## src/rtl/ps2_host_tx.sv

```systemverilog
// ps2_host_tx: host-to-device PS/2 command transmitter with clock inhibit, request-to-send, odd parity and ack check.
module ps2_host_tx #(
  parameter int INHIBIT_CYCLES = 5000,
  parameter int TIMEOUT_CYCLES = 1_000_000
) (
  input  logic       clk,
  input  logic       reset,
  input  logic       start,
  input  logic [7:0] data,
  input  logic       ps2_clk_in,
  input  logic       ps2_data_in,
  output logic       ps2_clk_oe,
  output logic       ps2_data_oe,
  output logic       busy,
  output logic       done,
  output logic       err
);
  localparam int IW = $clog2(INHIBIT_CYCLES + 1);
  localparam int TW = $clog2(TIMEOUT_CYCLES + 1);
  typedef enum logic [2:0] {IDLE, INHIBIT, RTS_SETUP, SEND, ACK, WAIT_IDLE, FINISH} state_t;
  state_t state_q, state_d;
  logic [2:0] clk_s_q, clk_s_d;
  logic [1:0] dat_s_q, dat_s_d;
  logic [IW-1:0] inh_q, inh_d;
  logic [TW-1:0] timer_q, timer_d;
  logic [3:0] bit_q, bit_d;
  logic [8:0] sh_q, sh_d;
  logic clk_oe_q, clk_oe_d, data_oe_q, data_oe_d;
  logic busy_q, busy_d, done_q, done_d, err_q, err_d;
  logic fall, fail, line_d;
  // clk_s_q[1] is the synchronized clock, clk_s_q[2] its previous value
  assign fall = clk_s_q[2] & ~clk_s_q[1];
  always_comb begin
    clk_s_d = {clk_s_q[1:0], ps2_clk_in};
    dat_s_d = {dat_s_q[0], ps2_data_in};
    state_d = state_q;
    inh_d = inh_q;
    timer_d = timer_q;
    bit_d = bit_q;
    sh_d = sh_q;
    line_d = data_oe_q;
    fail = 1'b0;
    case (state_q)
      IDLE: if (start) begin
        state_d = INHIBIT;
        inh_d = '0;
        sh_d = {~^data, data};
      end
      INHIBIT: begin
        inh_d = inh_q + 1'b1;
        state_d = inh_q == IW'(INHIBIT_CYCLES - 1) ? RTS_SETUP : INHIBIT;
      end
      RTS_SETUP: begin
        state_d = SEND;
        bit_d = '0;
        timer_d = '0;
      end
      SEND, ACK, WAIT_IDLE: begin
        timer_d = fall ? '0 : timer_q + 1'b1;
        if (state_q == SEND && fall) begin
          bit_d = bit_q + 1'b1;
          sh_d = sh_q >> 1;
          line_d = bit_q < 4'd9 ? ~sh_q[0] : 1'b0;
          state_d = bit_q == 4'd9 ? ACK : SEND;
        end
        if (state_q == ACK && fall) begin
          state_d = dat_s_q[1] ? FINISH : WAIT_IDLE;
          fail = dat_s_q[1];
        end
        if (state_q == WAIT_IDLE && clk_s_q[1] && dat_s_q[1]) state_d = FINISH;
        if (!fall && timer_q == TW'(TIMEOUT_CYCLES - 1)) begin
          state_d = FINISH;
          fail = 1'b1;
        end
      end
      default: state_d = IDLE;
    endcase
    clk_oe_d = state_d == INHIBIT || state_d == RTS_SETUP;
    data_oe_d = state_d == RTS_SETUP || (state_d == SEND && line_d);
    busy_d = !(state_d == IDLE || state_d == FINISH);
    done_d = state_d == FINISH;
    err_d = fail;
  end
  always_ff @(posedge clk) begin
    if (reset) begin
      state_q <= IDLE;
      clk_s_q <= '1;
      dat_s_q <= '1;
      inh_q <= '0;
      timer_q <= '0;
      bit_q <= '0;
      sh_q <= '0;
      clk_oe_q <= 1'b0;
      data_oe_q <= 1'b0;
      busy_q <= 1'b0;
      done_q <= 1'b0;
      err_q <= 1'b0;
    end else begin
      state_q <= state_d;
      clk_s_q <= clk_s_d;
      dat_s_q <= dat_s_d;
      inh_q <= inh_d;
      timer_q <= timer_d;
      bit_q <= bit_d;
      sh_q <= sh_d;
      clk_oe_q <= clk_oe_d;
      data_oe_q <= data_oe_d;
      busy_q <= busy_d;
      done_q <= done_d;
      err_q <= err_d;
    end
  end
  assign ps2_clk_oe = clk_oe_q;
  assign ps2_data_oe = data_oe_q;
  assign busy = busy_q;
  assign done = done_q;
  assign err = err_q;
endmodule

```

## config.mk

```make
export PLATFORM = ihp-sg13g2
export DESIGN_NAME = ps2_host_tx
export DESIGN_NICKNAME = d
export VERILOG_FILES = /design/src/rtl/ps2_host_tx.sv
export SDC_FILE = /design/constraint.sdc
export NUM_CORES = 1
export LEC_CHECK = 0
export BUFFER_PORTS_ARGS = -buffer_cell sg13g2_buf_1
export CAP_MARGIN = 40
export CORE_MARGIN = 22
export CORE_UTILIZATION = 40
export CTS_BUF_LIST = sg13g2_buf_2 sg13g2_buf_4 sg13g2_buf_8
export DETAILED_ROUTE_END_ITERATION = 12
export PLACE_DENSITY = 0.58
export SYNTH_ARGS = -nofsm -noshare
export SYNTH_HDL_FRONTEND = slang
export SYNTH_SLANG_ARGS = --single-unit
```

## constraint.sdc

```tcl
create_clock -name clk -period 3.9 [get_ports clk]
set_clock_uncertainty 0.1 [all_clocks]
set_input_delay 0.39 -clock clk [delete_from_list [all_inputs] [get_ports clk]]
set_output_delay 0.39 -clock clk [all_outputs]
set_load 0.03 [all_outputs]
```

# ---- After elaboration in Yosys (flattened, before gate mapping)
# Index checks and enable logic that the tools add are counted.
dict set report op_classes {
  add_sub_neg 3
  magnitude_cmp 1
  eq_ne 14
  n_mux 23
  bitwise_logic 4
  reduce_logical 22
}
# op n
set ops {}
lappend ops {{$pmux W20 S2} 1}
lappend ops {{$pmux W13 S2} 1}
lappend ops {{$add A20 B1 Y20 const B} 1}
lappend ops {{$eq A20 B20 Y1 const B} 1}
lappend ops {{$mux W20} 1}
lappend ops {{$mux W3} 6}
lappend ops {{$mux W9} 2}
lappend ops {{$pmux W9 S2} 1}
lappend ops {{$add A13 B1 Y13 const B} 1}
lappend ops {{$eq A13 B13 Y1 const B} 1}
lappend ops {{$mux W13} 1}
lappend ops {{$eq A3 B2 Y1 const B} 4}
lappend ops {{$pmux W3 S4} 1}
lappend ops {{$eq A3 B3 Y1 const B} 3}
lappend ops {{$pmux W4 S2} 1}
lappend ops {{$reduce_xnor A8 Y1} 1}
lappend ops {{$eq A3 B1 Y1 const B} 2}
lappend ops {{$logic_and A1 B1 Y1} 6}
lappend ops {{$logic_not A3 Y1} 2}
lappend ops {{$reduce_bool A2 Y1} 3}
lappend ops {{$mux W1} 5}
lappend ops {{$add A4 B1 Y4 const B} 1}
lappend ops {{$eq A4 B4 Y1 const B} 1}
lappend ops {{$lt A4 B4 Y1 const B} 1}
lappend ops {{other kinds (11)} 19}
dict set report word_totals {
  reg_bits 59
}

# ---- Depth between registers and ports, before layout
# Gate-level depths: netlist of run 1.
dict set report logic_depth {
  word_depth 11
  ltp_mapped 8
}

# ---- Worst setup path before layout of run 1
# OpenSTA, ideal clock, no wires.
dict set report synth_timing {
  kind {reg-to-reg}
  from {register timer_q[3]}
  to {register done_q (netlist: done)}
  setup_ns 0.136
  arrival_ns 1.144
  slack_ns 2.520
  stages_incl_launch_ff 7
  path_buffers 0
  period_less_slack_ns 1.380
  path_cell_list {dfrbpq_1 nand4_1 or2_1 nor4_2 a221oi_1 or2_1 nor4_2}
}
dict set report synth_between {
  elab_chain_len 5
}
# item line_no
set synth_rtl {}
lappend synth_rtl {{start: declaration} 25} ;# logic [TW-1:0] timer_q, timer_d;
lappend synth_rtl {{start signal: assignment} 103} ;# timer_q <= timer_d;
lappend synth_rtl {{$eq A20 B20 Y1} 71} ;# if (!fall && timer_q == TW'(TIMEOUT_CYCLES - 1)) begin
lappend synth_rtl {{$logic_and A1 B1 Y1} 71}
lappend synth_rtl {{$mux W3} 71}
lappend synth_rtl {{$pmux W3 S4} 43} ;# case (state_q)
lappend synth_rtl {{$eq A3 B3 Y1} 81} ;# done_d = state_d == FINISH;
lappend synth_rtl {{end signal: assignment} 109} ;# done_q <= done_d;
lappend synth_rtl {{end: declaration} 29} ;# logic busy_q, busy_d, done_q, done_d, err_q, err_d;
# Every way passes these cells.
# A chain may end at the register's enable or synchronous reset.

# ---- Final worst setup path of run 1
dict set report layout_timing {
  from {register state_q[0]}
  to {register timer_q[5]}
}
dict set report layout_between {
  elab_chain_len 3
  word_cells_on_any_way 7
  cone_classes {eq/ne: 4; mux: 1; reduce/logical: 2}
}
# item line_no
set layout_rtl {}
lappend layout_rtl {{start: declaration} 21} ;# state_t state_q, state_d;
lappend layout_rtl {{start signal: assignment} 99} ;# state_q <= state_d;
lappend layout_rtl {{$eq A3 B2 Y1 / $eq A3 B3 Y1 (equally long branches)} 43}
lappend layout_rtl {{$reduce_or A3 Y1} 43}
lappend layout_rtl {{$pmux W20 S2 / $reduce_bool A2 Y1 (equally long branches)} --}
# Parallel ways exist; a longest one is shown, timed or not.

==> impl_metrics.toml, run 1 <==
[detailed_routing]
drt_first_pass_iters = 4
via_per_inst = 5.713
routed_wl_um = 9638
ant_nets = 0
drt_iter0_drc = 174
post_drt_wl_per_cell_um = 20.46
num_vias = 2691
drc = 0

[power]
combPwrFrac_pct = 4.3
cellPowerDensity_nw_per_um2 = 202.8
p_int_mw = 1.162
pwr-share-clk_pct = 35.3
p_switching_mw = 0.2204
power.leakage_nw = 481.9
vdd_drop_max_uv = 1646
netSwitchingFraction_pct = 15.94
p_total_mw = 1.383
p_seq_share_pct = 60.5

[floorplanning]
ioPinCount = 18
initial_core_util_pct = 41.42
num_rows = 31
dieWidth_um = 165.2
fp.dieH_um = 165.2
core_region_area_um2 = 14170
dieArea_um2 = 27280
taps = 0

[cts]
cts_hold_buf = 0
path_clk_slew_ns = 0.03
cts_tree = "built"
worstSkewPairLatency_ns = 0.33
postCtsSetupBuffers = 0
cts_buffers = 17
cts-root-buf = "buf_4"
cts_max_path_buffers = 2
ctsResizeCount = 0
cts_sinks = 59
cts_max_level = 4

[synth]
synth_seq_area_share_pct = 49.23
synth_seq_cells = 59
syn_avg_cell_area_um2 = 15.70
ys_warn_count = 1
synth_area_um2 = 5871
synth_ff_type = "dfrbpq_1"
synthCells = 374
synthDistinctLibCells = 29

[run]
max-cap-violations = 0

[place]
dp.cells = 449
dp_slack_ns = 2.294
place_hpwl_um = 7308
port_buffers = 17
gp_congestion = 0.4786

[timing]
drv_slew = 0
worst_pin_slew_ns = 0.3953
hold_violations = 0
rsz0062_at_grt = "no"
drv_fanout = 1
setup_tns_ns = 0
setup_viol = 0
max_slew_margin_pct = 84.24
worst_slack_ns = 2.254
fmax_ghz = 0.6074
fin_crit_sh_pct = 42.22
fin_crit_ns = 1.646

[global_route]
grt_max_degree = 17
overflow = 0
grt_pass1_wl_um = 16040
grt_pass1_vias = 2775
grtUsageTotal_pct = 5.228
antenna_found_initial = 0

[cells_and_area]
synthToLayoutAreaGrowth_pct = 16.10
final_layout_size_suffix_gt1_share_pct = 4.459
layout.cells.non_filler = 471
nets = 481
antenna_cells = 0
most-common-layout-cells = "62 x nor2_1, 59 x dfrbpq_1, 59 x tiehi"
num-fill-cells = 861
final_common_cell = "nor2_1"

[critical_path]
worstPathArrival_ns = 1.74
path_class = "flip-flop to flip-flop"
reg2reg_depth = 6
worstSetupStartpointType = "flip-flop"
cp-end-kind = "flip-flop"
path_max_fanout = 8
cp.required_ns = 3.99

[min_path]
hold_depth = 2
hold_class = "input pin to flip-flop"

[outcome]
outcome = "finished, violations left"
violations = "fanout limit"
-- critical path: stages, from the launching register on --
cell and delay [ns]:
dfrbpq_1 0.25, nor2b_1 0.22, a21o_1 0.22, and2_1 0.18, buf_1 0.16, o21ai_1 0.24, nor3_1 0.14
-- cell families after synthesis --
kind of cell / count (synthesis) / share of synthesized area, %
buffers and inverters: 33 / 3.770
flip-flops: 59 / 49.23
XOR/XNOR: 19 / 4.697
multiplexers: 9 / 2.781
AO/OA/AOI/OAI: 76 / 12.61
AND/OR/NAND/NOR: 177 / 26.79
other: 1 / 0.1236
-- state kept, by name, indices dropped and copies added (netlist names) --
register / cells
timer_q: 20
inh_q: 13
sh_q: 9
bit_q: 4
clk_s_q: 3
state_q: 3
dat_s_q: 2
busy: 1
done: 1
err: 1
ps2_clk_oe: 1
ps2_data_oe: 1
-- stage by stage --
| step | utilization, % | cell area [um2] | hold slack [ns] |
|---|---|---|---|
| after global placement | 45.14 | 6398 | 0.1693 |
| after CTS | 48.09 | 6817 | 0.1024 |
| after detailed placement | 45.14 | 6398 | 0.1695 |
| after floorplan | - | 6292 | 0.1646 |
| final | 48.09 | 6817 | 0.1202 |
| after global routing | 48.09 | 6817 | 0.09839 |
-- worst paths after layout --
| check | slack, ns | from | endpoint |
|---|---|---|---|
| worst max-delay path | 2.25 | state_q[0] | timer_q[5] |
| worst min-delay path | 0.12 | ps2_data_in | dat_s_q[0] |
| worst max register to register | 2.25 | state_q[0] | timer_q[5] |
| worst min register to register | 0.18 | clk_s_q[0] | clk_s_q[1] |
-- power by group through the flow --
stage	Combinational, mW	Sequential, mW	Clock, mW
after CTS	0.0593	0.836	0.501
after detailed placement	0.0591	0.844	0
final	0.0590	0.836	0.488
after global placement	0.0584	0.843	0
after global routing	0.0681	0.836	0.533
after floorplan	0.0415	0.843	0
-- routing by layer --
| layer | part of all wire (%) | track usage (%) | wire length (um) |
|---|---|---|---|
| Metal2 | 53 | 12.64 | 5062 |
| Metal4 | 2.9 | 0 | 278 |
| Metal5 | 0 | 0 | 0 |
| Metal3 | 45 | 8.716 | 4297 |
-- cells in the mapped netlist (3+ instances only) --
cell type / instances / area [um2]
and2_1: 7 / 63.50
nand2_1: 21 / 152.4
a21o_1: 6 / 76.20
or3_1: 3 / 38.10
dfrbpq_1: 59 / 2890
xor2_1: 4 / 58.06
o21ai_1: 23 / 208.7
or2_1: 9 / 81.65
nand2b_1: 7 / 63.50
a221oi_1: 4 / 58.06
xnor2_1: 15 / 217.7
nor4_1: 7 / 76.20
nand4_1: 11 / 119.8
buf_1: 11 / 79.83
nor3_1: 18 / 163.3
a21oi_1: 39 / 353.8
inv_1: 20 / 108.9
mux2_1: 9 / 163.3
nand3_1: 15 / 136.1
a22oi_1: 4 / 43.39
nand3b_1: 5 / 63.50
nor2b_1: 5 / 45.36
and3_1: 3 / 38.10
nor4_2: 3 / 65.32
nor2_1: 62 / 450.0
-- final cells by class --
cell class,count,area (um2),share of cell area (%)
Clock inverter,5,27.22,0.3993
Clock buffer,17,391.9,5.749
Timing Repair Buffer,30,217.7,3.194
Sequential cell,59,2890,42.40
Multi-Input combinational cell,281,2752,40.38
Tie cell,59,428.2,6.282
Inverter,20,108.9,1.597
No activity file was read; power rests on OpenSTA's default activity.
==> inputs of run 2 (changes only) <==
Clock period 3.9 ns to 1.65 ns, I/O delays scaled along.
==> run 2 against run 1 <==
Compared with the run above:
- the flow still finishes with violations (fanout limit)
- critical path depth unchanged
- utilization increased by 1.0 points
- flip-flop and latch count did not move
- global-route usage up 0.26 points
- maximum frequency grew 9.1%
==> impl_metrics.toml, run 2 (synthesis results as in run 1) <==
[cells_and_area]
multiInputGateArea_um2 = 2752
final_common_cell = "nor2_1"
largest_register = "timer_q"
final_layout_size_suffix_gt1_share_pct = 5.133
synthToLayoutAreaGrowth_pct = 18.60
regArea_um2 = 2890
num-fill-cells = 850
layout.cells.non_filler = 487
largest_reg_flops = 20
final_util_pct = 49.13
largestRegisters = "timer_q x20, inh_q x13, sh_q x9"
antenna_cells = 0
nets = 497
final_cell_area_um2 = 6964
most-common-layout-cells = "62 x nor2_1, 59 x dfrbpq_1, 59 x tiehi"

[timing]
worst_slack_ns = 0.1406
drv_fanout = 1
rsz0062_at_grt = "no"
hold_violations = 0
setup_tns_ns = 0
max_slew_margin_pct = 86.42
hold_slack_ns = 0.04222
fmax_ghz = 0.6625
fin_crit_sh_pct = 91.48
worst_pin_slew_ns = 0.3405
fin_crit_ns = 1.509
drv_slew = 0
setup_viol = 0

[detailed_routing]
drt_iter0_drc = 122
wl_metal2_um = 5115
drt_first_pass_iters = 4
ant_nets = 0
post_drt_wl_per_cell_um = 20.41
metal4_length_um = 303
wl_metal3_um = 4518
drc = 0
routed_wl_um = 9938
via_per_inst = 5.758
num_vias = 2804
dr.max_layer_used = "Metal4"

[cts]
postCtsSetupBuffers = 0
cts-root-buf = "buf_4"
worstSkewPairLatency_ns = 0.33
cts_max_level = 4
cts_tree = "built"
cts_max_path_buffers = 2
path_clk_slew_ns = 0.03
cts_buffers = 17
cts_sinks = 59

[critical_path]
timing.rr.end = "done"
worstSetupStartpointType = "flip-flop"
r2r_slack_ns = 0.14
cp_slowest_stage_delay_ns = 0.22
worstPathArrival_ns = 1.60
path_class = "flip-flop to flip-flop"
cp.required_ns = 1.74
path_cells = "nor4_1 -> nand4_1 -> nor4_2 -> a221oi_1 -> or2_1 -> nor4_2"
worst_path_max_delay_cell = "dfrbpq_1"
reg2reg_depth = 6
path_max_fanout = 6
r2r_start = "timer_q[6]"
crit_top_cell = "nor4_2"
critical-path-top-delay-family = "simple AND/OR/NAND/NOR gates"
cp.buffers_inverters = 0
cp-end-kind = "flip-flop"

[min_path]
min_to = "sh_q[4]"
hold_start = "data[4]"
hold_depth = 4
hold_class = "input pin to flip-flop"

[floorplanning]
initial_core_util_pct = 41.42
dieArea_um2 = 27280
ioPinCount = 18
taps = 0
num_rows = 31
fp.dieH_um = 165.2
core_region_area_um2 = 14170
dieWidth_um = 165.2

[place]
place_hpwl_um = 7554
dp_slack_ns = 0.1704
port_buffers = 17
dpl_cell_area_um2 = 6512
dp.cells = 463
gp_congestion = 0.4754

[global_route]
grt_pass1_wl_um = 16740
grt_max_degree = 17
overflow = 0
grt_pass1_vias = 2896
antenna_found_initial = 0
grtUsageTotal_pct = 5.488

[run]
max-cap-violations = 0

[power]
vdd_drop_max_uv = 6510
p_total_mw = 3.284
power.leakage_nw = 473.3
cellPowerDensity_nw_per_um2 = 471.6

[outcome]
outcome = "finished, violations left"
violations = "fanout limit"
[run 2: cell types whose count changed in the layout (fill, tap and decap cells not counted)]
cell           before  now
dlygate4sd3_1       0    2
buf_1              30   40
buf_2               0    3
buf_4               1    2
[run 2: what timing repair did]
item	CTS	global route
gates resized for setup	0	0
endpoints found under the hold margin	2	0
hold buffers	2	0
endpoints found under the setup margin	0	0
[run 2: how the worst max path moves through the flow]
stage	from	to	cells after the start
after detailed placement	timer_q[6]	done	6
final	timer_q[6]	done	6
after global routing	timer_q[10]	done	6
after global placement	timer_q[6]	done	6
after CTS	timer_q[6]	done	6
after floorplan	timer_q[3]	done	6
[run 2: routing by layer]
metal / global-route usage [%] / vias up
Metal1: - / 1510
Metal2: 13.15 / 1234
Metal4: 0.2214 / 0
Metal5: 0 / -
Metal3: 9.068 / 60
[run 2: layout make-up]
| class | instances | area share (%) |
|---|---|---|
| tie cells | 59 | 6.149 |
| multi-input cells | 281 | 39.53 |
| clock buffers | 17 | 5.628 |
| inverters | 20 | 1.563 |
| clock inverters | 5 | 0.3908 |
| flip-flops and latches | 59 | 41.51 |
| repair buffers | 46 | 5.237 |
[run 2: power breakdown]
group	switching, mW	total (mW)	internal (mW)
combinational	0.0978	0.150	0.0526
sequential	0.0120	1.97	1.96
clock	0.422	1.16	0.738
[run 2: worst reg2reg max path: stages, from the launching register on]
cell and delay (ns):
dfrbpq_1 0.22, nor4_1 0.18, nand4_1 0.21, nor4_2 0.21, a221oi_1 0.16, or2_1 0.17, nor4_2 0.13
